$ cat src/rtl/shift_src.sv
// Sequenced shift/rotate/LFSR source register feeding the barrel shifter din.
// Optional feature: define SHIFT_SRC_LFSR_EN to enable the op 111 LFSR step.
module shift_src #(
  parameter logic [7:0] SEED = 8'h01
) (
  input  logic       clk,
  input  logic       rst,
  input  logic [2:0] op,
  input  logic [2:0] reps,
  input  logic [7:0] load_data,
  input  logic       op_valid,
  output logic       op_ready,
  input  logic       sin,
  output logic [7:0] q,
  output logic       q_valid
);

  typedef enum logic [1:0] {
    IDLE = 2'd0,
    RUN  = 2'd1,
    DONE = 2'd2
  } state_t;

  localparam logic [2:0] OP_CLR  = 3'b000;
  localparam logic [2:0] OP_LD   = 3'b001;
  localparam logic [2:0] OP_LSR  = 3'b010;
  localparam logic [2:0] OP_ASR  = 3'b011;
  localparam logic [2:0] OP_SHL  = 3'b100;
  localparam logic [2:0] OP_ROR  = 3'b101;
  localparam logic [2:0] OP_ROL  = 3'b110;
  localparam logic [2:0] OP_LFSR = 3'b111;

  state_t     state_r;
  logic [2:0] op_r;
  logic [2:0] cnt_r;
  logic [7:0] ld_r;

`ifndef SHIFT_SRC_LFSR_EN
  logic [7:0] seed_unused_s;
  assign seed_unused_s = SEED;
`endif

  // One iteration of the captured operation applied to the current value.
  function automatic logic [7:0] step_f(input logic [2:0] o, input logic [7:0] v,
                                        input logic [7:0] ld, input logic s);
    logic [7:0] r;
    case (o)
      OP_CLR:  r = 8'h00;
      OP_LD:   r = ld;
      OP_LSR:  r = {1'b0, v[7:1]};
      OP_ASR:  r = {v[7], v[7:1]};
      OP_SHL:  r = {v[6:0], s};
      OP_ROR:  r = {v[0], v[7:1]};
      OP_ROL:  r = {v[6:0], v[7]};
`ifdef SHIFT_SRC_LFSR_EN
      OP_LFSR: r = (v == 8'h00) ? SEED : {v[4] ^ v[3] ^ v[2] ^ v[0], v[7:1]};
`else
      OP_LFSR: r = v;
`endif
      default: r = v;
    endcase
    return r;
  endfunction

  // Request capture, per-cycle iteration, and registered handshake/valid outputs.
  always_ff @(posedge clk or posedge rst) begin
    if (rst) begin
      state_r  <= IDLE;
      q        <= 8'h00;
      q_valid  <= 1'b0;
      op_ready <= 1'b1;
      cnt_r    <= 3'd0;
      op_r     <= 3'd0;
      ld_r     <= 8'h00;
    end else begin
      case (state_r)
        IDLE: begin
          q_valid <= 1'b0;
          if (op_valid && op_ready) begin
            op_r     <= op;
            ld_r     <= load_data;
            // clear and load are one-shot whatever reps says
            cnt_r    <= ((op == OP_CLR) || (op == OP_LD)) ? 3'd0 : reps;
            op_ready <= 1'b0;
            state_r  <= RUN;
          end else begin
            op_ready <= 1'b1;
          end
        end
        RUN: begin
          q <= step_f(op_r, q, ld_r, sin);
          if (cnt_r == 3'd0) begin
            q_valid <= 1'b1;
            state_r <= DONE;
          end else begin
            cnt_r <= cnt_r - 3'd1;
          end
        end
        DONE: begin
          q_valid  <= 1'b0;
          op_ready <= 1'b1;
          state_r  <= IDLE;
        end
        default: begin
          q_valid  <= 1'b0;
          op_ready <= 1'b1;
          cnt_r    <= 3'd0;
          state_r  <= IDLE;
        end
      endcase
    end
  end

endmodule

$ cat config.mk
export PLATFORM = ihp-sg13g2
export DESIGN_NAME = shift_src
export DESIGN_NICKNAME = d
export VERILOG_FILES = /design/src/rtl/shift_src.sv
export SDC_FILE = /design/constraint.sdc
export NUM_CORES = 1
export LEC_CHECK = 0
export ABC_CLOCK_PERIOD_IN_PS = 1250
export BUFFER_PORTS_ARGS = -buffer_cell sg13g2_buf_2
export CORE_MARGIN = 25
export CORE_UTILIZATION = 31
export CTS_CLUSTER_DIAMETER = 80
export CTS_CLUSTER_SIZE = 6
export DETAILED_ROUTE_END_ITERATION = 10
export PLACE_DENSITY = 0.53
export SLEW_MARGIN = 5
export SYNTH_ARGS = -nofsm -noshare
export SYNTH_HDL_FRONTEND = slang
export SYNTH_SLANG_ARGS = --single-unit
$ cat constraint.sdc
create_clock -name clk -period 1.25 [get_ports clk]
set_clock_uncertainty 0.05 [all_clocks]
set_input_delay 0.25 -clock clk [delete_from_list [all_inputs] [get_ports clk]]
set_output_delay 0.25 -clock clk [all_outputs]
set_load 0.02 [all_outputs]
==> run_results.csv, run 1 <==
group,metric,value,unit
status,status,"complete, no violations",
clocking,cts_tree,"done",
global_routing,grt_max_degree,9,
sta,relSlewSlack,0.893,
synthesis,seq_area_frac_synth,0.488,
synthesis,ys_types,24,
cells_and_area,area_delta_synth_final,11.5,%
sta,final-setup-viol-count,0,
global_routing,grt_pass1_vias,1199,
synthesis,synth_cells,141,
drt,avgRoutedWirePerCell,27.9,um
synthesis,syn_area,2610,um^2
sta,drv_slew,0,
floorplan,fp.dieW,142,um
clocking,cts_sinks,26,
sta,finalHoldViolCount,0,
clocking,clock_path_buffers,2,
synthesis,synth_seq_cells,26,
floorplan,core,7930,um^2
min_path,hold_class,"in2reg",
sta,drv_fanout,0,
clocking,insertion_delay,0.20,ns
cells_and_area,fin_cells,181,
clocking,cts.repair.resized,0,
worst_setup_path,required,1.28,ns
worst_setup_path,criticalPathCategory,"reg2reg",
drt,antenna_left,0,
sta,fin_ws,0.156,ns
floorplan,nWellTaps,0,
floorplan,start_util,0.329,
worst_setup_path,arrival,1.12,ns
power_and_ir_drop,p_leak,328,nW
floorplan,die_area,20100,um^2
floorplan,pin_count,28,
sta,max_freq,0.914,GHz
clocking,path_clk_slew,0.05,ns
worst_setup_path,critPathLaunchType,"flip-flop",
place,dp_cells,174,
sta,rsz0062_at_grt,"no",
sta,tightest_slew,0.269,ns
cells_and_area,nNetsFinal,199,
drt,remaining_drc_errors,0,
synthesis,synth_area_per_cell,18.5,um^2
sta,period_share,0.876,
clocking,post-cts-setup-buffer-count,0,
place,gp_congestion,0.490,
cells_and_area,antenna_cells,0,
floorplan,rows,23,
cells_and_area,nFillCells,511,
global_routing,track_usage,0.0357,
place,io_buffers,27,
synthesis,syn_nets,159,
drt,drt_iter0_drc,40,
clocking,root_buffer,"buf_4",
job,drv_cap,0,
clocking,hold_buffers,0,
floorplan,floorplan.die.height,142,um
worst_setup_path,crit_path_max_fanout,7,
sta,period_needed,1.09,ns
power_and_ir_drop,power_density,1270,nW/um^2
cells_and_area,multi_input_area,1110,um^2
drt,routed-via-count,1111,
cells_and_area,seq_area,1270,um^2
place,hpwl,4.07,mm
drt,viasPerCell,6.14,
global_routing,overflow,0,
power_and_ir_drop,ir_drop,9000,uV
synthesis,synth_warnings,1,
sta,tns,0,ns
drt,wirelength,5.05,mm
clocking,cts_made_buffers,5,
clocking,htree_levels,2,
global_routing,antenna_found_initial,0,
global_routing,grt_pass1_wl,7.78,mm
cells_and_area,drive_gt1_frac,0.238,
worst_setup_path,cp-end-kind,"flip-flop",
place,pre_cts_slack,0.186,ns
drt,dr.pass1.iters,4,
[placed cells by master, fill, tap and decap left out, types with 2 or more instances in the layout]
master / synthesis / routed
dfrbpq_1: 26 / 26
o21ai_1: 15 / 15
mux2_2: 4 / 4
mux2_1: 18 / 18
a21oi_1: 11 / 11
nor2b_1: 6 / 6
nand2b_1: 2 / 2
nor3_1: 2 / 2
buf_4: 1 / 7
nor2_1: 5 / 5
inv_1: 13 / 15
a221oi_1: 3 / 3
nor2b_2: 2 / 2
buf_2: 3 / 28
buf_1: 0 / 9
a21o_1: 4 / 4
nand2_1: 10 / 10
a22oi_1: 7 / 7
nand3b_1: 2 / 2
[per-stage QoR]
stage / power, mW / util / instance area (um^2) / hold slack [ns]
3_5_place_dp: 3.38 / 0.356 / 2830 / 0.245
3_3_place_gp: 3.36 / 0.356 / 2830 / 0.246
2_1_floorplan: 3.12 / - / 2610 / 0.229
5_1_grt: 3.94 / 0.367 / 2910 / 0.160
4_1_cts: 3.72 / 0.367 / 2910 / 0.164
6_report: 3.69 / 0.367 / 2910 / 0.170
[synthesized netlist by cell type]
master    count  area [um^2]
dfrbpq_1     26         1270
mux2_1       18          327
o21ai_1      15          136
inv_1        13         70.8
a21oi_1      11         99.8
nand2_1      10         72.6
a22oi_1       7         75.9
nor2b_1       6         54.4
nor2_1        5         36.3
a21o_1        4         50.8
mux2_2        4         79.8
a221oi_1      3         43.5
buf_2         3         27.2
buf_16        2         90.7
nand2b_1      2         18.1
nand3b_1      2         25.4
nor2b_2       2         25.4
nor3_1        2         18.1
and4_1        1         14.5
buf_4         1         14.5
buf_8         1         23.6
nand2_2       1         10.9
nand3_1       1         9.07
nand4_1       1         10.9
[registers in the layout, indices dropped and copies added, names as in the netlist]
| signal | cells |
|---|---|
| cnt_r | 3 |
| op_ready | 1 |
| state_r | 2 |
| q_valid | 1 |
| ld_r | 8 |
| op_r | 3 |
| q | 8 |
[cell type report]
cell class / count / share of cell area
repair buffers: 40 / 0.128
multi-input cells: 95 / 0.381
inverters: 13 / 0.0243
flip-flops and latches: 26 / 0.438
clock inverters: 2 / 0.00374
clock buffers: 5 / 0.0250
[path summary, 6_finish.rpt]
check	start	endpoint	slack, ns	cells after the start
worst max-delay path	op_r[1]	q[1]	0.16	4
worst min-delay path	reps[2]	cnt_r[2]	0.17	3
worst max register to register	op_r[1]	q[1]	0.16	4
worst min register to register	q_valid	q_valid	0.26	2
max in group asynchronous	rst	q[0]	0.51	3
min in group asynchronous	rst	cnt_r[2]	0.29	2
[power breakdown]
group	switching (mW)	internal (mW)
registers	0.210	1.68
clock network	0.181	0.153
logic	0.728	0.734
[logic make-up (layout without fill, tap and decap cells)]
group | count (synthesis) | after routing | share of synthesized area
AOI/OAI and AO/OA | 40 | 40 | 0.156
buffers and inverters | 20 | 60 | 0.0869
DFF | 26 | 26 | 0.488
muxes | 22 | 22 | 0.156
and+or+nand+nor | 33 | 33 | 0.113
[layer usage]
metal / global-route usage / wire [um] / vias to the layer above
Metal2: 0.0865 / 2570 / 500
Metal3: 0.0594 / 2420 / 14
Metal1: - / - / 597
Metal4: 0 / 60 / 0
Metal5: 0 / 0 / -
[worst max-delay path, cell delays in order, from the launching register on]
cell      delay [ns]
dfrbpq_1        0.25
nand2_1         0.09
o21ai_1         0.22
buf_4           0.19
mux2_1          0.17
(Power assumes the default switching activity.)
==> run 2, diff against run 1 <==
ABC_AREA = 1   (was default)
PLACE_DENSITY = 0.54   (was 0.53)
==> run 2 against run 1 <==
Against the previous run: non-clock buffer count is 1 lower; largest power group unchanged; maximum frequency is 8.0% higher; wire length is 13% lower; utilization is 0.28 points lower; via count is 3.4% lower.
==> run_results.csv, run 2 <==
group,metric,value,unit
drt,routed-via-count,1073,
sta,tns,0,ns
synthesis,yosysMostFrequentCell,"nor2_1",
cells_and_area,layout_commonest_cell,"nor2_1",
floorplan,nWellTaps,0,
drt,remaining_drc_errors,0,
sta,drv_fanout,0,
sta,period_share,0.811,
synthesis,synth_top_area_share,0.514,
sta,tightest_slew,0.223,ns
clocking,cts.repair.resized,0,
cells_and_area,layout_common_cells,"29 x nor2_1, 28 x buf_2, 26 x nand2_1, 26 x dfrbpq_1, 20 x nand3_1",
synthesis,synth_compound_area_frac,0.0366,
sta,drv_slew,0,
clocking,path_clk_slew,0.05,ns
synthesis,synth_seq_cells,26,
worst_setup_path,criticalPathCategory,"reg2reg",
drt,avgRoutedWirePerCell,22.2,um
floorplan,floorplan.die.height,139,um
sta,final-setup-viol-count,0,
clocking,cts_tree,"done",
global_routing,grt_pass1_wl,7.35,mm
worst_setup_path,required,1.28,ns
global_routing,gr-usage-metal3,0.0579,
place,dp_cells,191,
cells_and_area,nNetsFinal,216,
floorplan,start_util,0.321,
place,hpwl,3.58,mm
cells_and_area,fin_cells,198,
clocking,hold_buffers,0,
sta,finalHoldViolCount,0,
clocking,cts_sinks,26,
cells_and_area,top_regs,"ld_r: 8 flops, q: 8 flops",
drt,dr.pass1.iters,3,
cells_and_area,nFillCells,524,
synthesis,synth_comb_area_leader,"simple AND/OR/NAND/NOR gates",
global_routing,antenna_found_initial,0,
cells_and_area,final_core_util,0.364,
drt,antenna_left,0,
worst_setup_path,crit_path_max_fanout,8,
global_routing,grtUsagemetal2,0.0787,
synthesis,seq_area_frac_synth,0.514,
synthesis,synth_commonest_cells,"29 x nor2_1, 26 x dfrbpq_1, 26 x nand2_1",
synthesis,syn_nets,174,
synthesis,ys.flop_type,"dfrbpq_1",
min_path,hold_class,"in2reg",
drt,viasPerCell,5.42,
clocking,cts_made_buffers,5,
drt,drt_iter0_drc,30,
synthesis,ys_types,21,
synthesis,synth-simple-area-share,0.315,
synthesis,synth_cells,156,
power_and_ir_drop,ir_drop,16200,uV
synthesis,synth_area_per_cell,15.9,um^2
synthesis,syn_area,2480,um^2
drt,wirelength,4.40,mm
synthesis,synth-xor-area-share,0.00586,
cells_and_area,drive_gt1_frac,0.217,
global_routing,grt_max_degree,9,
floorplan,fp.dieW,139,um
clocking,htree_levels,2,
sta,period_needed,1.01,ns
global_routing,grt_pass1_vias,1225,
place,gp_congestion,0.499,
clocking,post-cts-setup-buffer-count,0,
global_routing,use_metal4,0,
worst_setup_path,critPathLaunchType,"flip-flop",
sta,relSlewSlack,0.911,
synthesis,synth_warnings,1,
global_routing,track_usage,0.0336,
worst_setup_path,arrival,1.05,ns
sta,max_freq,0.987,GHz
clocking,clock_path_buffers,2,
floorplan,pin_count,28,
synthesis,synth_area_leader_cell,"dfrbpq_1",
cells_and_area,antenna_cells,0,
job,drv_cap,0,
worst_setup_path,cp-end-kind,"flip-flop",
synthesis,yosys-top-cells-area,"dfrbpq_1 51%, nor2_1 8.5%, nand2_1 7.6%, nand3_1 7.3%, mux2_1 6.6%",
sta,fin_ws,0.237,ns
power_and_ir_drop,total_power,3.46,mW
floorplan,die_area,19400,um^2
global_routing,overflow,0,
global_routing,globalRoute.busiestLayer,"Metal2",
clocking,insertion_delay,0.19,ns
floorplan,rows,23,
cells_and_area,area_delta_synth_final,13.4,%
place,io_buffers,27,
floorplan,core,7720,um^2
status,status,"complete, no violations",
power_and_ir_drop,power_density,1230,nW/um^2
place,pre_cts_slack,0.239,ns
clocking,root_buffer,"buf_4",
synthesis,synthMuxAreaShare,0.0659,
sta,rsz0062_at_grt,"no",
power_and_ir_drop,p_leak,315,nW
[run 2: final cells by class]
type | instances | area (um^2) | share of cell area
Multi-Input combinational cell | 115 | 1050 | 0.373
Clock buffer | 5 | 72.6 | 0.0258
Timing Repair Buffer | 39 | 334 | 0.119
Sequential cell | 26 | 1270 | 0.453
Inverter | 11 | 70.8 | 0.0252
Clock inverter | 2 | 10.9 | 0.00387
[run 2: kinds of logic (layout without fill, tap and decap cells)]
group | Yosys count | after routing
multiplexers | 9 | 9
AND/OR/NAND/NOR | 95 | 95
flip-flops | 26 | 26
XOR/XNOR | 1 | 1
AO/OA/AOI/OAI | 10 | 10
buffers and inverters | 15 | 57
[run 2: metal layers]
metal / wire [um] / share of wire
Metal4: 47 / 0.011
Metal5: 0 / 0
Metal2: 2280 / 0.52
Metal3: 2080 / 0.47
[run 2: power breakdown]
group          total [mW]  internal, mW  switching [mW]
clock network       0.326         0.153           0.173
logic                1.24         0.574           0.668
registers            1.89          1.69           0.207
total                3.46          2.41            1.05
[run 2: metrics by stage]
step | hold slack, ns | instance area (um^2)
floorplan | 0.230 | 2480
detailed placement | 0.250 | 2730
CTS | 0.181 | 2810
finish | 0.187 | 2810
global route | 0.186 | 2810
global placement | 0.255 | 2730
[run 2: worst paths after layout]
check                         start       end  slack [ns]  cells past startpoint
setup / recovery            op_r[0]      q[0]        0.24                      7
hold / removal                op[2]   op_r[2]        0.19                      3
setup reg to reg            op_r[0]      q[0]        0.24                      7
hold reg to reg            cnt_r[2]  cnt_r[2]        0.26                      2
max in group asynchronous       rst   op_r[0]        0.50                      3
min in group asynchronous       rst   ld_r[7]        0.36                      2
[run 2: worst max-delay path, cell delays in order, from the launching register on]
cell and delay [ns]:
dfrbpq_1 0.25, nand2_1 0.07, nor2_1 0.05, nor2_2 0.15, buf_2 0.16, nand3_1 0.08, nor2b_1 0.06, nor2b_1 0.03
==> run 3, diff against run 2 <==
ABC_CLOCK_PERIOD_IN_PS = 1000   (was 1250)
clock period = 1 ns   (was 1.25 ns; I/O delays follow)
==> run 3 against run 2 <==
Against the previous run: final area is 1.5% higher; register-to-register slack worse by 0.14 ns; cell count is 1.0% higher; clock power rose by 26%; critical endpoint is now q[3]; largest power group unchanged.
==> run_results.csv, run 3 (same netlist as run 2, synthesis figures left out) <==
group,metric,value,unit
floorplan,fp.dieW,139,um
sta,max_freq,1.11,GHz
place,hpwl,3.60,mm
worst_setup_path,cp-end-kind,"flip-flop",
cells_and_area,layout_commonest_cell,"buf_2",
sta,period_needed,0.898,ns
sta,tightest_slew,0.199,ns
worst_setup_path,ff2ff_setup_slack,0.10,ns
drt,routed-via-count,1074,
global_routing,overflow,0,
drt,avgRoutedWirePerCell,22.3,um
drt,antenna_left,0,
power_and_ir_drop,ir_drop,7390,uV
worst_setup_path,max_stage_delay,0.21,ns
cells_and_area,antenna_cells,0,
worst_setup_path,cp.buffers_inverters,1,
min_path,hp-start,"op[0]",
sta,period_share,0.898,
drt,wirelength,4.46,mm
sta,tns,0,ns
floorplan,nWellTaps,0,
sta,relSlewSlack,0.921,
clocking,cts_made_buffers,5,
clocking,post-cts-setup-buffer-count,0,
clocking,cts_sinks,26,
cells_and_area,seq_area,1270,um^2
floorplan,rows,23,
place,pre_cts_slack,0.0513,ns
clocking,root_buffer,"buf_4",
drt,viasPerCell,5.37,
place,io_buffers,27,
worst_setup_path,crit_path_cell_trace,"nand2_2, nor2_2, buf_2, nand3_1, nor2_1, nor2_1",
cells_and_area,nNetsFinal,218,
drt,dr.pass1.iters,4,
floorplan,core,7720,um^2
cells_and_area,drive_gt1_frac,0.255,
cells_and_area,area_delta_synth_final,15.1,%
sta,drv_slew,0,
floorplan,start_util,0.321,
worst_setup_path,cp_top_family,"simple AND/OR/NAND/NOR gates",
clocking,htree_levels,2,
global_routing,grt_pass1_vias,1182,
floorplan,floorplan.die.height,139,um
min_path,hold_class,"in2reg",
clocking,cts_tree,"done",
clocking,clock_path_buffers,2,
sta,drv_fanout,0,
worst_setup_path,reg2reg_to,"q[3]",
worst_setup_path,critPathLaunchType,"flip-flop",
clocking,insertion_delay,0.19,ns
global_routing,grt_pass1_wl,7.19,mm
place,gp_congestion,0.495,
sta,finalHoldViolCount,0,
worst_setup_path,r2r_start,"state_r[0]",
cells_and_area,top_regs,"ld_r: 8 flops, q: 8 flops",
job,drv_cap,0,
floorplan,pin_count,28,
clocking,path_clk_slew,0.05,ns
min_path,holdPathEnd,"op_r[0]",
worst_setup_path,r2r_cells,6,
power_and_ir_drop,p_leak,313,nW
global_routing,antenna_found_initial,0,
cells_and_area,layout_common_cells,"33 x buf_2, 28 x nor2_1, 26 x nand2_1, 26 x dfrbpq_1, 20 x nand3_1",
floorplan,die_area,19400,um^2
status,status,"complete, no violations",
worst_setup_path,critical_path.slowest_cell,"dfrbpq_1",
power_and_ir_drop,power_density,1540,nW/um^2
sta,whs,0.142,ns
sta,final-setup-viol-count,0,
worst_setup_path,crit_cells,6,
global_routing,track_usage,0.0330,
drt,remaining_drc_errors,0,
sta,rsz0062_at_grt,"no",
drt,drt_iter0_drc,47,
worst_setup_path,crit_path_max_fanout,8,
min_path,holdPathStages,2,
cells_and_area,nFillCells,521,
worst_setup_path,path_common_cell,"nor2_1",
cells_and_area,multi_input_area,1050,um^2
worst_setup_path,criticalPathCategory,"reg2reg",
global_routing,grt_max_degree,9,
sta,fin_ws,0.102,ns
worst_setup_path,arrival,0.94,ns
worst_setup_path,required,1.04,ns
==> run 3: report_power, final <==
part	switching (mW)	internal, mW	total [mW]
clock network	0.220	0.191	0.412
registers	0.248	2.11	2.35
logic	0.864	0.763	1.63
total	1.33	3.06	4.39
==> run 3: per-layer routing <==
metal,GRT usage,vias to the layer above,wire length (um),part of all wire
Metal5,0,-,0,0
Metal4,0,0,44,0.0099
Metal3,0.0572,10,2100,0.47
Metal2,0.0768,454,2320,0.52
Metal1,-,610,-,-
==> run 3: timing repair <==
item                       4_1_cts  5_1_grt
hold endpoints to repair         0        0
gates resized for setup          0        3
hold buffers                     0        0
setup endpoints to repair        0        5
==> run 3: cell type report <==
| type | instances | share of cell area |
|---|---|---|
| clock buffer | 5 | 0.0254 |
| clock inverter | 2 | 0.00382 |
| inverter | 11 | 0.0248 |
| multi-input combinational | 115 | 0.369 |
| sequential | 26 | 0.447 |
| timing repair buffer | 41 | 0.130 |
==> run 3: worst max path at each step <==
stage | from | endpoint | slack (ns)
after global routing | state_r[0] | cnt_r[0] | 0.009
after global placement | op_valid | cnt_r[1] | 0.08
after CTS | state_r[0] | q[0] | 0.07
final | state_r[0] | q[3] | 0.10
after floorplan | rst | cnt_r[0] | 0.1
after detailed placement | op_valid | cnt_r[0] | 0.05
==> run 3: per-stage QoR <==
step | area [um^2] | power [mW] | util | std cells
6_report | 2850 | 4.39 | 0.369 | 200
5_1_grt | 2850 | 4.75 | 0.369 | 200
4_1_cts | 2840 | 4.43 | 0.369 | 200
3_5_place_dp | 2760 | 4.01 | 0.358 | 193
3_3_place_gp | 2760 | 4.01 | 0.358 | 193
2_1_floorplan | 2480 | 3.62 | - | 156
